==> src/rtl/conv_pkg.sv <==
// rtl/conv_pkg.sv - shared types, defaults and helpers for the 1-D convolution engine
package conv_pkg;

  localparam int DATA_N_DEF    = 8;
  localparam int LG_DATA_N_DEF = 3;
  localparam int FILT_N_DEF    = 4;
  localparam int LG_FILT_N_DEF = 2;

  typedef enum logic [1:0] {
    ST_LOAD  = 2'd0,
    ST_ISSUE = 2'd1,
    ST_DRAIN = 2'd2,
    ST_OUT   = 2'd3
  } conv_state_e;

  function automatic int y_count(input int data_n, input int filt_n);
    return data_n - filt_n + 1;
  endfunction

endpackage

==> src/rtl/conv_sequencer_if.sv <==
// rtl/conv_sequencer_if.sv - sequencer bus towards the loaders, memories and MAC datapath
interface conv_sequencer_if
  import conv_pkg::*;
#(
  parameter int LG_DATA_N = LG_DATA_N_DEF,
  parameter int LG_FILT_N = LG_FILT_N_DEF
) ();

  logic                 done_x;
  logic                 done_f;
  logic                 mem_wr_state;
  logic                 frame_start;
  logic                 rd_en;
  logic [LG_DATA_N-1:0] rd_addr_x;
  logic [LG_FILT_N-1:0] rd_addr_f;
  logic                 mac_clr;
  logic                 mac_en;
  logic                 m_valid_y;
  logic                 m_ready_y;
  logic                 y_last;
  logic                 busy;

  modport master (
    input  done_x, done_f, m_ready_y,
    output mem_wr_state, frame_start, rd_en, rd_addr_x, rd_addr_f,
           mac_clr, mac_en, m_valid_y, y_last, busy
  );

  modport slave (
    output done_x, done_f, m_ready_y,
    input  mem_wr_state, frame_start, rd_en, rd_addr_x, rd_addr_f,
           mac_clr, mac_en, m_valid_y, y_last, busy
  );

endinterface

==> src/rtl/conv_idx_gen.sv <==
// rtl/conv_idx_gen.sv - nested output (n) / tap (k) counter for the convolution sequencer
module conv_idx_gen
  import conv_pkg::*;
#(
  parameter int LG_DATA_N = LG_DATA_N_DEF,
  parameter int LG_FILT_N = LG_FILT_N_DEF,
  parameter int FILT_N    = FILT_N_DEF,
  parameter int Y_N       = y_count(DATA_N_DEF, FILT_N_DEF)
) (
  input  logic                 clk,
  input  logic                 rst_n,
  input  logic                 step_i,
  input  logic                 restart_i,
  input  logic                 advance_n_i,
  output logic [LG_DATA_N-1:0] n_o,
  output logic [LG_FILT_N-1:0] k_o,
  output logic                 k_last_o,
  output logic                 n_last_o
);

  logic [LG_DATA_N-1:0] n_q, n_d;
  logic [LG_FILT_N-1:0] k_q, k_d;

  assign k_last_o = (k_q == LG_FILT_N'(FILT_N - 1));
  assign n_last_o = (n_q == LG_DATA_N'(Y_N - 1));
  assign n_o      = n_q;
  assign k_o      = k_q;

  always_comb begin
    n_d = n_q;
    k_d = k_q;
    if (restart_i) begin
      n_d = '0;
      k_d = '0;
    end else begin
      if (step_i) k_d = k_last_o ? '0 : k_q + LG_FILT_N'(1);
      if (advance_n_i) n_d = n_q + LG_DATA_N'(1);
    end
  end

  always_ff @(posedge clk or negedge rst_n) begin
    if (!rst_n) begin
      n_q <= '0;
      k_q <= '0;
    end else begin
      n_q <= n_d;
      k_q <= k_d;
    end
  end

endmodule

==> src/rtl/conv_sequencer.sv <==
// rtl/conv_sequencer.sv - compute-phase controller: load wait, tap issue, MAC pipeline, output handshake
module conv_sequencer
  import conv_pkg::*;
#(
  parameter int DATA_N    = DATA_N_DEF,
  parameter int LG_DATA_N = LG_DATA_N_DEF,
  parameter int FILT_N    = FILT_N_DEF,
  parameter int LG_FILT_N = LG_FILT_N_DEF
) (
  input  logic              clk,
  input  logic              rst_n,
  conv_sequencer_if.master  bus
);

  localparam int Y_N = y_count(DATA_N, FILT_N);

  if (FILT_N < 1 || FILT_N > DATA_N) begin : g_bad_filt
    $error("conv_sequencer: FILT_N must lie in 1..DATA_N");
  end

  conv_state_e          state_q;
  logic                 flag_x_q, flag_f_q;
  logic                 mem_wr_q, frame_start_q, rd_en_q, busy_q;
  logic                 mac_en_q, mac_clr_q, m_valid_q, y_last_q;
  logic [LG_DATA_N-1:0] n;
  logic [LG_FILT_N-1:0] k;
  logic                 k_last, n_last, load_go, accept;

  // Either order of arrival works: the live input stands in for a not-yet-set flag.
  assign load_go = (flag_x_q | bus.done_x) & (flag_f_q | bus.done_f);
  assign accept  = (state_q == ST_OUT) & bus.m_ready_y;

  conv_idx_gen #(
    .LG_DATA_N (LG_DATA_N),
    .LG_FILT_N (LG_FILT_N),
    .FILT_N    (FILT_N),
    .Y_N       (Y_N)
  ) u_idx (
    .clk         (clk),
    .rst_n       (rst_n),
    .step_i      (state_q == ST_ISSUE),
    .restart_i   (state_q == ST_LOAD),
    .advance_n_i (accept & ~n_last),
    .n_o         (n),
    .k_o         (k),
    .k_last_o    (k_last),
    .n_last_o    (n_last)
  );

  always_ff @(posedge clk or negedge rst_n) begin
    if (!rst_n) begin
      state_q       <= ST_LOAD;
      flag_x_q      <= 1'b0;
      flag_f_q      <= 1'b0;
      mem_wr_q      <= 1'b1;
      frame_start_q <= 1'b0;
      rd_en_q       <= 1'b0;
      busy_q        <= 1'b0;
      mac_en_q      <= 1'b0;
      mac_clr_q     <= 1'b0;
      m_valid_q     <= 1'b0;
      y_last_q      <= 1'b0;
    end else begin
      frame_start_q <= 1'b0;
      // Memory data arrives one cycle after the read strobe.
      mac_en_q      <= rd_en_q;
      mac_clr_q     <= rd_en_q & (k == '0);
      case (state_q)
        ST_LOAD: begin
          flag_x_q <= flag_x_q | bus.done_x;
          flag_f_q <= flag_f_q | bus.done_f;
          if (load_go) begin
            state_q  <= ST_ISSUE;
            rd_en_q  <= 1'b1;
            busy_q   <= 1'b1;
            mem_wr_q <= 1'b0;
          end
        end
        ST_ISSUE: begin
          if (k_last) begin
            state_q <= ST_DRAIN;
            rd_en_q <= 1'b0;
          end
        end
        ST_DRAIN: begin
          state_q   <= ST_OUT;
          m_valid_q <= 1'b1;
          y_last_q  <= n_last;
        end
        ST_OUT: begin
          if (bus.m_ready_y) begin
            m_valid_q <= 1'b0;
            y_last_q  <= 1'b0;
            if (n_last) begin
              state_q       <= ST_LOAD;
              flag_x_q      <= 1'b0;
              flag_f_q      <= 1'b0;
              frame_start_q <= 1'b1;
              mem_wr_q      <= 1'b1;
              busy_q        <= 1'b0;
            end else begin
              state_q <= ST_ISSUE;
              rd_en_q <= 1'b1;
            end
          end
        end
        default: state_q <= ST_LOAD;
      endcase
    end
  end

  assign bus.mem_wr_state = mem_wr_q;
  assign bus.frame_start  = frame_start_q;
  assign bus.rd_en        = rd_en_q;
  assign bus.rd_addr_x    = n + LG_DATA_N'(k);
  assign bus.rd_addr_f    = k;
  assign bus.mac_en       = mac_en_q;
  assign bus.mac_clr      = mac_clr_q;
  assign bus.m_valid_y    = m_valid_q;
  assign bus.y_last       = y_last_q;
  assign bus.busy         = busy_q;

endmodule

==> src/flat_wrapper.sv <==
// flat-port wrapper written by rule: the top's interface ports become plain ports
module conv_sequencer_flat import conv_pkg::*;
#(
  parameter int DATA_N    = DATA_N_DEF,
  parameter int LG_DATA_N = LG_DATA_N_DEF,
  parameter int FILT_N    = FILT_N_DEF,
  parameter int LG_FILT_N = LG_FILT_N_DEF
)
  (clk, rst_n, bus_done_x, bus_done_f, bus_m_ready_y, bus_mem_wr_state, bus_frame_start, bus_rd_en, bus_rd_addr_x, bus_rd_addr_f, bus_mac_clr, bus_mac_en, bus_m_valid_y, bus_y_last, bus_busy);
  conv_sequencer_if #(.LG_DATA_N(LG_DATA_N), .LG_FILT_N(LG_FILT_N)) bus_i ();
  input  logic clk;
  input  logic rst_n;
  input wire logic [$bits(bus_i.done_x)-1:0] bus_done_x;
  input wire logic [$bits(bus_i.done_f)-1:0] bus_done_f;
  input wire logic [$bits(bus_i.m_ready_y)-1:0] bus_m_ready_y;
  output wire logic [$bits(bus_i.mem_wr_state)-1:0] bus_mem_wr_state;
  output wire logic [$bits(bus_i.frame_start)-1:0] bus_frame_start;
  output wire logic [$bits(bus_i.rd_en)-1:0] bus_rd_en;
  output wire logic [$bits(bus_i.rd_addr_x)-1:0] bus_rd_addr_x;
  output wire logic [$bits(bus_i.rd_addr_f)-1:0] bus_rd_addr_f;
  output wire logic [$bits(bus_i.mac_clr)-1:0] bus_mac_clr;
  output wire logic [$bits(bus_i.mac_en)-1:0] bus_mac_en;
  output wire logic [$bits(bus_i.m_valid_y)-1:0] bus_m_valid_y;
  output wire logic [$bits(bus_i.y_last)-1:0] bus_y_last;
  output wire logic [$bits(bus_i.busy)-1:0] bus_busy;
  assign bus_i.done_x = bus_done_x;
  assign bus_i.done_f = bus_done_f;
  assign bus_i.m_ready_y = bus_m_ready_y;
  assign bus_mem_wr_state = bus_i.mem_wr_state;
  assign bus_frame_start = bus_i.frame_start;
  assign bus_rd_en = bus_i.rd_en;
  assign bus_rd_addr_x = bus_i.rd_addr_x;
  assign bus_rd_addr_f = bus_i.rd_addr_f;
  assign bus_mac_clr = bus_i.mac_clr;
  assign bus_mac_en = bus_i.mac_en;
  assign bus_m_valid_y = bus_i.m_valid_y;
  assign bus_y_last = bus_i.y_last;
  assign bus_busy = bus_i.busy;
  conv_sequencer #(.DATA_N(DATA_N), .LG_DATA_N(LG_DATA_N), .FILT_N(FILT_N), .LG_FILT_N(LG_FILT_N)) u_core (.clk(clk), .rst_n(rst_n), .bus(bus_i));
endmodule
==> config.mk <==
export PLATFORM = asap7
export DESIGN_NAME = conv_sequencer_flat
export DESIGN_NICKNAME = d
export VERILOG_FILES = /design/src/rtl/conv_pkg.sv /design/src/rtl/conv_sequencer_if.sv /design/src/rtl/conv_idx_gen.sv /design/src/rtl/conv_sequencer.sv /design/src/flat_wrapper.sv
export SDC_FILE = /design/constraint.sdc
export NUM_CORES = 1
export LEC_CHECK = 0
export BUFFER_PORTS_ARGS = -buffer_cell BUFx4_ASAP7_75t_R
export CAP_MARGIN = 25
export CORE_MARGIN = 1
export CORE_UTILIZATION = 60
export CORNER = TC
export DETAILED_ROUTE_END_ITERATION = 8
export HOLD_SLACK_MARGIN = 2.0
export PLACE_DENSITY = 0.86
export SETUP_SLACK_MARGIN = 15.0
export SLEW_MARGIN = 20
export SYNTH_ARGS = -nofsm -noshare
export SYNTH_HDL_FRONTEND = slang
export SYNTH_SLANG_ARGS = --single-unit
export TNS_END_PERCENT = 30
==> constraint.sdc <==
# times in ps, capacitances in fF
create_clock -name clk -period 550 [get_ports clk]
set_clock_uncertainty 15 [all_clocks]
set_input_delay 27.5 -clock clk [delete_from_list [all_inputs] [get_ports clk]]
set_output_delay 27.5 -clock clk [all_outputs]
set_load 1 [all_outputs]
Word level (Yosys, flattened, before mapping)
Index checks and enable logic that the tools add are counted.
{"block": "word_totals", "register_bits": 17, "in_bits": 5, "output_inout_bits": 13}
{"block": "op_classes", "n_addsub": 3, "n_eq_ne": 10, "muxes": 30, "bitwise_logic": 7, "n_reduce_logical": 12}
{"operator": "1-bit 2-to-1 mux", "count": 14}
{"operator": "2-bit 2-to-1 mux", "count": 6}
{"operator": "1-bit case mux with 2 select lines", "count": 6}
{"operator": "2-bit case mux with 4 select lines", "count": 1}
{"operator": "2-bit nonzero test", "count": 4}
{"operator": "2-bit == test, second input constant", "count": 3}
{"operator": "3-bit 2-to-1 mux", "count": 2}
{"operator": "2-bit by 1-bit inequality test with 1-bit output, second input constant", "count": 3}
{"operator": "3-bit AND reduction", "count": 2}
{"operator": "5-bit AND reduction", "count": 1}
{"operator": "1-bit bitwise AND", "count": 4}
{"operator": "2-bit zero test", "count": 2}
{"operator": "2-bit inequality test, second input constant", "count": 2}
{"operator": "4-bit AND reduction", "count": 1}
{"operator": "3-bit by 1-bit adder with 3-bit output, second input constant", "count": 1}
{"operator": "3-bit by 2-bit adder with 3-bit output", "count": 1}
{"operator": "3-bit == test, second input constant", "count": 1}
{"operator": "1-bit case mux with 3 select lines", "count": 1}
{"operator": "3-bit nonzero test", "count": 1}
{"operator": "2-bit by 1-bit adder with 2-bit output, second input constant", "count": 1}
{"operator": "2-bit by 1-bit == test with 1-bit output, second input constant", "count": 1}
{"operator": "1-bit bitwise OR", "count": 2}
{"operator": "2-bit AND reduction", "count": 1}
{"operator": "1-bit inverter", "count": 1}

Longest topological paths before layout
Gate-level depths: netlist (run 1).
{"block": "logic_depth", "ltp_word": 5, "ltp_mapped": 6}

By module
A second synthesis (run 1) with hierarchy kept.
{"block": "unflattened", "cells_unflattened": 90, "hier_area_um2": 12.918}
{"module": "conv_sequencer", "instances": 1, "cells_each": 61, "area_per_inst_um2": 8.777, "seq_area_each_um2": 4.549}
{"module": "conv_idx_gen", "instances": 1, "cells_each": 29, "area_per_inst_um2": 4.141, "seq_area_each_um2": 1.895}

Worst setup path before layout (run 1)
No wires, ideal clock.
{"block": "synth_path", "path_kind": "register to register", "start": "register u_core.u_idx.n_q[2], in the netlist u_core.u_idx.n_o[2]", "end": "register u_core.mem_wr_q, in the netlist u_core.bus.mem_wr_state", "arrival_time_ps": 194.7, "slack_ps": 321.3, "stages_incl_launch_ff": 6, "path_buffers": 1, "period_less_slack_ps": 228.7, "cell_sequence": "DFFASRHQNx1 -> NOR2x1 -> AND5x2 -> BUFx12f -> OAI22x1 -> AO211x2"}
{"block": "synth_between", "elab_chain_len": 3}
{"item": "start: declaration", "line_no": "conv_idx_gen.sv:21", "source": "logic [LG_DATA_N-1:0] n_q, n_d;"}
{"item": "start signal: assignment", "line_no": "conv_idx_gen.sv:46", "source": "n_q <= n_d;"}
{"item": "3-bit == test", "line_no": "conv_idx_gen.sv:25", "source": "assign n_last_o = (n_q == LG_DATA_N'(Y_N - 1));"}
{"item": "2-bit by 1-bit inequality test with 1-bit output (no line)"}
{"item": "4-bit AND reduction (no line)"}
{"item": "end signal: assignment", "line_no": "conv_sequencer.sv:55", "source": "mem_wr_q <= 1'b1;"}
{"item": "end signal: assignment", "line_no": "conv_sequencer.sv:76", "source": "mem_wr_q <= 1'b0;"}
{"item": "end signal: assignment", "line_no": "conv_sequencer.sv:99", "source": "mem_wr_q <= 1'b1;"}
{"item": "end: declaration", "line_no": "conv_sequencer.sv:23", "source": "logic mem_wr_q, frame_start_q, rd_en_q, busy_q;"}
Every way passes these cells.
A chain may end at the register's enable or synchronous reset.

Worst setup path in the final report (run 1)
{"block": "layout_path", "start": "register u_core.u_idx.n_q[0], in the netlist u_core.u_idx.n_o[0]", "end": "output port bus_rd_addr_x[2]"}
{"block": "layout_between", "elab_chain_len": 1}
{"item": "3-bit by 2-bit adder with 3-bit output", "line_no": "conv_sequencer.sv:115", "source": "assign bus.rd_addr_x = n + LG_DATA_N'(k);"}
{"item": "end: declaration", "line_no": "flat_wrapper.sv:19", "source": "output wire logic [$bits(bus_i.rd_addr_x)-1:0] bus_rd_addr_x;"}
Every way passes these cells.

==> run_results.csv, run 1 <==
group,metric,value,unit
status,status,"finished clean",
logic_synthesis,synth_flop_cell,"DFFASRHQNx1",
worst_setup_path,cp.arrival,278,ps
timing,finalSetupViolCount,0,
logic_synthesis,syn_inst,96,
clocking,path_clk_slew,31,ps
placed_design,place_inst,155,
global_routing,grt_overflow,0,
timing,rsz0062_at_grt,"no",
worst_setup_path,cp-start-kind,"flip-flop",
worst_setup_path,r2r_setup_slack,260,ps
timing,period_share,0.5823,
clocking,root_buffer,"BUFx2",
die,core-area,22.06,sq um
clocking,cts_post_setup_buffers_inserted,0,
finish,nets,137,
clocking,cts_resized,0,
timing,slew_violations,0,
worst_setup_path,worstPathRequired,507,ps
die,dieHeight,6.847,um
global_routing,track_usage,0.06306,
logic_synthesis,yosysSeqAreaShare,0.4571,
worst_setup_path,r2r-start,"u_core.state_q[0]",
logic_synthesis,synth_top_area_share,0.4571,
global_routing,grt_pass1_vias,915,
logic_synthesis,ys_warn_count,1,
drt,wl_m4,17,um
worst_setup_path,reg2reg_depth,4,
drt,vias,943,
timing,fmax,3123,MHz
die,dieArea,46.88,sq um
job,maxCapViolations,0,
logic_synthesis,syn-cell-area,14.10,sq um
timing,tightest_slew,105.5,ps
drt,wl_per_cell,1.378,um
drt,postRouteAntennaNets,0,
drt,routed_wl,226,um
drt,firstDrtPassIters,3,
logic_synthesis,syn_area_per_cell,0.1469,sq um
clocking,numCtsBuffers,3,
die,ioPinCount,18,
clocking,cts_max_level,1,
logic_synthesis,synth_top_area_cell,"DFFASRHQNx1",
timing,fin_tns_setup,0,ps
timing,period_needed,320.2,ps
worst_setup_path,crit_path_end_kind,"output pin",
global_routing,grt_pass1_wl,397,um
worst_setup_path,r2r-end,"u_core.u_idx.n_o[2]",
finish,synthToLayoutAreaGrowth,23.68,%
pwr,total_power,162.8,uW
clocking,insertion_delay,45,ps
drt,drc,0,
logic_synthesis,synth_area_leaders,"DFFASRHQNx1, AO21x1, OAI22x1",
logic_synthesis,synth.distinct_cells,31,
worst_setup_path,cp_max_fo,9,
worst_setup_path,critPathLaunch,"u_core.u_idx.n_o[0]",
die,start_util,0.6391,
drt,via_per_inst,5.750,
logic_synthesis,synth_seq_cells,17,
pwr,powerDensity,9336,nW/um^2
drt,drtIter0Drc,22,
die,die_w,6.847,um
pwr,peakVddDrop,0.003857,V
drt,wl_m3,126,um
clocking,clock_path_buffers,2,
worst_setup_path,crit_path_end,"bus_rd_addr_x[2]",
finish,fin_cells,164,
timing,hold_violations,0,
finish,antenna_cells,0,
clocking,ctsHoldBuffers,5,
logic_synthesis,synthArstFlopShare,1.000,
drt,wl_m2,77,um
placed_design,pre_cts_slack,262.4,ps
placed_design,dp_hpwl,173.8,um
worst_setup_path,path_class,"reg2out",
timing,fin_ws,229.8,ps
global_routing,grt_max_degree,18,
timing,max_slew_margin,0.6704,
pwr,power.leakage,0.01279,uW
placed_design,gp_congestion,0.4912,
clocking,cts_tree,"built",
clocking,clock_sinks,17,
hold_path,hp-class,"in2async",
finish,drive_gt1_frac,0.3231,
finish,layout_common_cells,"BUFx4, DFFASRHQNx1, TIEHIx1",
placed_design,io_buffers,17,
die,row_count,17,
[through the flow]
step	area [sq um]	hold WS [ps]	utilization
after floorplan	14.80	-14.17	-
after global placement	16.65	20.72	0.7548
after detailed placement	16.65	20.58	0.7548
after CTS	17.44	7.042	0.7905
after global routing	17.44	5.736	0.7905
final	17.44	4.879	0.7905
[registers in the layout (all words and copies together) (netlist names)]
name / count
u_core.state_q: 2
u_core.bus.mem_wr_state: 1
u_core.bus.frame_start: 1
u_core.flag_x_q: 1
u_core.bus.busy: 1
u_core.u_idx.n_o: 3
u_core.bus.mac_clr: 1
u_core.u_idx.k_o: 2
u_core.bus.mac_en: 1
u_core.bus.rd_en: 1
u_core.bus.y_last: 1
u_core.flag_f_q: 1
u_core.bus.m_valid_y: 1
[power by group]
| group | internal [uW] | total (uW) | leakage (uW) | switching [uW] |
|---|---|---|---|---|
| Combinational | 43.3 | 76.2 | 0.00937 | 32.9 |
| Clock | 13.2 | 24.6 | 0.000512 | 11.4 |
| Sequential | 44.9 | 62.0 | 0.00291 | 17.1 |
| Total | 101 | 163 | 0.0128 | 61.3 |
[worst min-delay path by stage]
| stage | start | endpoint | slack [ps] | cells past startpoint |
|---|---|---|---|---|
| finish | rst_n | u_core.bus.mac_clr | 5 | 3 |
| global route | rst_n | u_core.bus.mac_clr | 6 | 3 |
| CTS | rst_n | u_core.bus.mac_clr | 7 | 3 |
| detailed placement | rst_n | u_core.bus.mac_clr | 21 | 1 |
| global placement | rst_n | u_core.bus.mac_en | 21 | 1 |
| floorplan | rst_n | u_core.bus.mem_wr_state | -14 | 0 |
[synthesized netlist by cell type, types with 2 or more instances]
library cell,number
AND3x1,4
AND4x1,2
AO21x1,9
AO32x1,2
BUFx2,4
BUFx3,2
DFFASRHQNx1,17
INVx1,16
NAND2x1,5
NOR2x1,3
OA21x2,6
OAI22x1,5
OR2x2,2
OR4x1,2
[area by class of cell]
class,count,area [sq um]
well taps,34,0.9914
repair buffers,22,2.100
tie cells,17,0.7436
inverters,18,0.8456
fillers,115,4.622
multi-input cells,52,5.890
clock buffers,4,0.4228
flip-flops and latches,17,6.444
[cell families (layout without fill, tap and decap cells)]
logic type / count (synthesis) / in the layout / share of synthesized area
compound gates: 27 / 27 / 0.2234
simple gates: 22 / 22 / 0.1572
other cells: 1 / 17 / 0.003102
flops: 17 / 17 / 0.4571
buf+inv: 26 / 44 / 0.1220
fa+ha+maj: 1 / 1 / 0.01448
xor+xnor: 2 / 2 / 0.02275
[layer usage]
| layer | track usage | part of all wire |
|---|---|---|
| M2 | 0.1408 | 0.34 |
| M3 | 0.1310 | 0.56 |
| M4 | 0.01715 | 0.075 |
| M5 | 0.01751 | 0.022 |
| M6 | 0 | 0 |
| M7 | 0 | 0 |
[worst max-delay path, stage by stage (launching register included)]
cell and delay, ps:
DFFASRHQNx1 97, OR2x2 42, FAx1 26, XNOR2x2 41
BUFx4 26
Note: power is estimated with default switching activity, not from simulation.
==> run 2: changes to the inputs <==
Settings changed: CORE_UTILIZATION 60 to 50, PLACE_DENSITY 0.86 to 0.77.
Clock period 550 ps to 290 ps, I/O delays scaled along.
==> run_results.csv, run 2 (synthesized netlist as in run 1, its figures left out) <==
group,metric,value,unit
global_routing,m4_usage,0.01625,
worst_setup_path,max_stage_delay,66,ps
die,die_w,7.310,um
worst_setup_path,cp_slowest_cell,"DFFASRHQNx1",
timing,max_slew_margin,0.7643,
hold_path,hold_depth,4,
placed_design,dpl_cell_area,17.03,sq um
timing,hold_violations,0,
global_routing,grt_pass1_wl,435,um
finish,design_area,18.30,sq um
hold_path,min_to,"u_core.bus.m_valid_y",
drt,postRouteAntennaNets,0,
worst_setup_path,r2r_setup_slack,53,ps
pwr,powerDensity,17830,nW/um^2
global_routing,m2_usage,0.1295,
worst_setup_path,reg2reg_depth,5,
clocking,cts_max_level,1,
pwr,power.leakage,0.01389,uW
worst_setup_path,r2r-end,"u_core.bus.mem_wr_state",
die,start_util,0.5247,
timing,period_share,0.9176,
die,row_count,19,
worst_setup_path,worstPathRequired,261,ps
clocking,path_clk_slew,30,ps
timing,slew_violations,0,
global_routing,m3_usage,0.1430,
drt,drc,0,
die,core-area,26.87,sq um
worst_setup_path,cp-start-kind,"flip-flop",
worst_setup_path,path_class,"reg2out",
finish,drive_gt1_frac,0.3669,
timing,tightest_slew,75.41,ps
global_routing,grt_overflow,0,
clocking,numCtsBuffers,3,
die,dieHeight,7.310,um
drt,routed_wl,249,um
finish,fin_cells,177,
timing,finalSetupViolCount,0,
pwr,peakVddDrop,0.007785,V
timing,fmax,3758,MHz
finish,nets,146,
placed_design,dp_hpwl,189.4,um
placed_design,place_inst,162,
placed_design,io_buffers,17,
die,ioPinCount,18,
finish,synthToLayoutAreaGrowth,29.78,%
timing,rsz0062_at_grt,"no",
clocking,cts_resized,0,
global_routing,grt_busiest_layer,"M3",
drt,wl_per_cell,1.407,um
worst_setup_path,crit_path_end_kind,"output pin",
status,status,"finished clean",
finish,antenna_cells,0,
global_routing,track_usage,0.06591,
worst_setup_path,r2r-start,"u_core.state_q[0]",
pwr,netSwitchingFraction,0.3740,
timing,period_needed,266.1,ps
clocking,clock_path_buffers,2,
clocking,insertion_delay,45,ps
worst_setup_path,cp.arrival,237,ps
worst_setup_path,cp_max_fo,2,
finish,layout_common_cells,"BUFx4, DFFASRHQNx1, TIEHIx1",
die,dieArea,53.44,sq um
finish,largest_reg_flops,3,
drt,drtIter0Drc,27,
pwr,total_power,326.2,uW
pwr,p_int,204.2,uW
pwr,p_comb_frac,0.555,
drt,firstDrtPassIters,2,
pwr,p_clk_frac,0.146,
pwr,p_switching,122.0,uW
timing,hold_ws,2.557,ps
hold_path,holdCritStartpoint,"bus_m_ready_y",
drt,vias,1043,
drt,via_per_inst,5.893,
clocking,cts_tree,"built",
hold_path,hp-class,"in2reg",
worst_setup_path,path_cells,"OR2x2 -> FAx1 -> XNOR2x2 -> BUFx4",
pwr,p_seq_frac,0.299,
global_routing,grt_pass1_vias,1028,
clocking,root_buffer,"BUFx2",
job,maxCapViolations,0,
global_routing,grt_max_degree,18,
clocking,clock_sinks,17,
placed_design,gp_congestion,0.4623,
timing,fin_tns_setup,0,ps
[run 2: changes by cell type in the layout (fill, tap and decap cells not counted), sizes merged]
cell | before | now
BUF | 26 | 35
[run 2: worst max path at each step]
| stage | startpoint | to | slack (ps) | cells past startpoint |
|---|---|---|---|---|
| floorplan | u_core.u_idx.n_o[2] | u_core.bus.mem_wr_state | 61 | 5 |
| global placement | u_core.u_idx.k_o[0] | bus_rd_addr_x[2] | 55 | 4 |
| detailed placement | u_core.u_idx.k_o[0] | bus_rd_addr_x[2] | 51 | 4 |
| CTS | u_core.u_idx.n_o[1] | bus_rd_addr_x[2] | 17 | 3 |
| global route | u_core.u_idx.n_o[0] | bus_rd_addr_x[2] | 18 | 4 |
| finish | u_core.u_idx.k_o[0] | bus_rd_addr_x[2] | 24 | 4 |
[run 2: per-layer routing]
layer / up-vias / wire length [um]
M4: 16 / 27
M2: 563 / 76
M3: 77 / 133
M7: - / 0
M6: 0 / 0
M5: 0 / 11
M1: 387 / -
[run 2: stage by stage]
step           utilization  setup WS, ps
2_1_floorplan            -         61.31
5_1_grt             0.6810         17.97
3_3_place_gp        0.6337         55.02
6_report            0.6810         23.89
4_1_cts             0.6744         17.42
3_5_place_dp        0.6337         51.17
[run 2: cell type report]
type	instances	area, sq um
inverters	18	0.8456
flip-flops and latches	17	6.444
tie cells	17	0.7436
fillers	151	8.573
multi-input cells	52	5.890
well taps	38	1.108
clock buffers	4	0.4228
repair buffers	31	2.843
[run 2: what timing repair did]
| item | in CTS | in global routing |
|---|---|---|
| setup endpoints to repair | 2 | 1 |
| hold buffers | 8 | 0 |
| setup buffers | 1 | 2 |
| endpoints found under the hold margin | 24 | 0 |
[run 2: power by group through the flow]
| stage | sequential (uW) | combinational [uW] | clock, uW |
|---|---|---|---|
| after floorplan | 100 | 125 | 0 |
| after global placement | 107 | 161 | 0 |
| after detailed placement | 107 | 164 | 0 |
| after CTS | 102 | 172 | 48.0 |
| after global routing | 98.6 | 190 | 49.8 |
| final | 97.6 | 181 | 47.6 |
[run 2: critical path: cells and delay by family, from the launching register on]
family | cells | cell delay [ps]
buffers and inverters | 1 | 26
adders and majority gates | 1 | 27
xor gates and xnor gates | 1 | 41
DFF | 1 | 66
and+or+nand+nor | 1 | 31
==> run 3: changes to the inputs <==
Settings changed: CELL_PAD_IN_SITES_DETAIL_PLACEMENT set to 2, CELL_PAD_IN_SITES_GLOBAL_PLACEMENT set to 2, CORE_UTILIZATION 50 to 33, PLACE_DENSITY 0.77 to 0.76.
Clock period 290 ps to 230 ps, I/O delays scaled along.
==> run_results.csv, run 3 (synthesized netlist as in run 1, its figures left out) <==
group,metric,value,unit
drt,drtIter0Drc,25,
global_routing,grt_max_degree,18,
drt,routed_wl,341,um
global_routing,grt_busiest_layer,"M3",
placed_design,pre_cts_slack,0.6907,ps
placed_design,dpl_cell_area,18.57,sq um
die,core-area,40.24,sq um
timing,tightest_slew,80.26,ps
drt,drc,0,
finish,final_util,0.5116,
worst_setup_path,crit_path_end_kind,"output pin",
worst_setup_path,cp-start-kind,"flip-flop",
timing,finalSetupViolCount,6,
drt,vias,1124,
job,maxCapViolations,0,
clocking,path_clk_slew,30,ps
clocking,cts_max_level,1,
finish,design_area,20.59,sq um
global_routing,m2_usage,0.1178,
global_routing,m3_usage,0.1368,
placed_design,io_buffers,17,
timing,slew_violations,0,
die,dieHeight,8.536,um
timing,rsz0062_at_grt,"yes",
drt,wl_per_cell,1.663,um
die,dieArea,72.86,sq um
drt,via_per_inst,5.483,
global_routing,m4_usage,0.02305,
worst_setup_path,cp.arrival,231,ps
die,row_count,23,
worst_setup_path,cp_max_fo,3,
die,start_util,0.3504,
timing,fin_tns_setup,-81.26,ps
timing,period_share,1.121,
clocking,clock_sinks,17,
hold_path,hp-class,"in2reg",
status,violations,"setup timing",
timing,period_needed,257.9,ps
global_routing,grt_pass1_vias,1112,
finish,largest_reg_flops,3,
die,ioPinCount,18,
drt,postRouteAntennaNets,0,
timing,hold_ws,5.999,ps
finish,final_common_cell,"BUFx3",
placed_design,gp_congestion,0.4970,
status,status,"complete, but fails checks",
global_routing,grt_pass1_wl,534,um
global_routing,track_usage,0.06184,
die,die_w,8.536,um
clocking,root_buffer,"BUFx2",
clocking,cts_tree,"built",
finish,layout_common_cells,"BUFx3, DFFASRHQNx1, TIEHIx1",
timing,fin_ws,-27.88,ps
global_routing,grt_overflow,0,
pwr,peakVddDrop,0.006364,V
worst_setup_path,worstPathRequired,204,ps
finish,nets,166,
timing,fmax,3878,MHz
worst_setup_path,path_class,"reg2out",
finish,synthToLayoutAreaGrowth,46.02,%
timing,hold_violations,0,
drt,firstDrtPassIters,2,
finish,antenna_cells,0,
pwr,powerDensity,22910,nW/um^2
finish,drive_gt1_frac,0.4654,
clocking,numCtsBuffers,3,
clocking,clock_path_buffers,2,
placed_design,dp_hpwl,247.3,um
clocking,insertion_delay,45,ps
pwr,power.leakage,0.01751,uW
timing,max_slew_margin,0.7492,
[run 3: cell types whose count changed in the layout (fill, tap and decap cells not counted)]
| cell | change |
|---|---|
| BUFx10 | -1 |
| BUFx2 | +2 |
| BUFx3 | +15 |
| BUFx4 | -4 |
| BUFx5 | +1 |
| BUFx6f | +7 |
| INVx1 | -3 |
| INVx2 | +2 |
| INVx4 | +1 |
[run 3: final timing paths]
path	start	end	slack [ps]	cells past startpoint
setup / recovery	u_core.u_idx.k_o[0]	bus_rd_addr_x[2]	-28	4
hold / removal	bus_m_ready_y	u_core.bus.y_last	6	4
setup reg to reg	u_core.u_idx.n_o[0]	u_core.bus.rd_en	-8	6
hold reg to reg	u_core.bus.rd_en	u_core.bus.mac_en	39	1
max in group asynchronous	rst_n	u_core.bus.mem_wr_state	145	4
min in group asynchronous	rst_n	u_core.u_idx.n_o[0]	8	4
[run 3: cell type report]
class | instances | area [sq um]
fillers | 291 | 19.65
clock buffers | 4 | 0.2916
well taps | 46 | 1.341
tie cells | 17 | 0.7436
flip-flops and latches | 17 | 6.444
repair buffers | 51 | 4.957
multi-input cells | 52 | 5.890
inverters | 18 | 0.9185
[run 3: critical path, stage by stage, from the launching register on]
cell         delay [ps]
DFFASRHQNx1          71
OR2x2                32
FAx1                 25
XNOR2x2              42
BUFx6f               17
[run 3: repair_timing]
action                                  in CTS  in global routing
endpoints found under the setup margin       7                 11
hold buffers                                 9                  0
resized for setup                           10                 10
endpoints found under the hold margin       24                  0
setup buffers                                2                  5
pin swaps                                    8                  8
[run 3: power breakdown]
part | total [uW] | switching (uW) | internal (uW)
Clock | 45.0 | 27.2 | 17.8
Combinational | 302 | 129 | 173
Sequential | 125 | 17.3 | 107
[run 3: routing by layer]
layer	part of all wire	wire length, um	vias up
M7	0	0	-
M6	0	0	0
M5	0.038	13	0
M4	0.056	19	15
M3	0.52	178	55
M2	0.38	129	627
M1	-	-	427
[run 3: stage by stage]
step / total power (uW) / instances
after global placement: 379.1 / 185
after detailed placement: 384.3 / 185
after floorplan: 285.2 / 112
after global routing: 490.7 / 205
after CTS: 449.5 / 200
final: 471.6 / 205
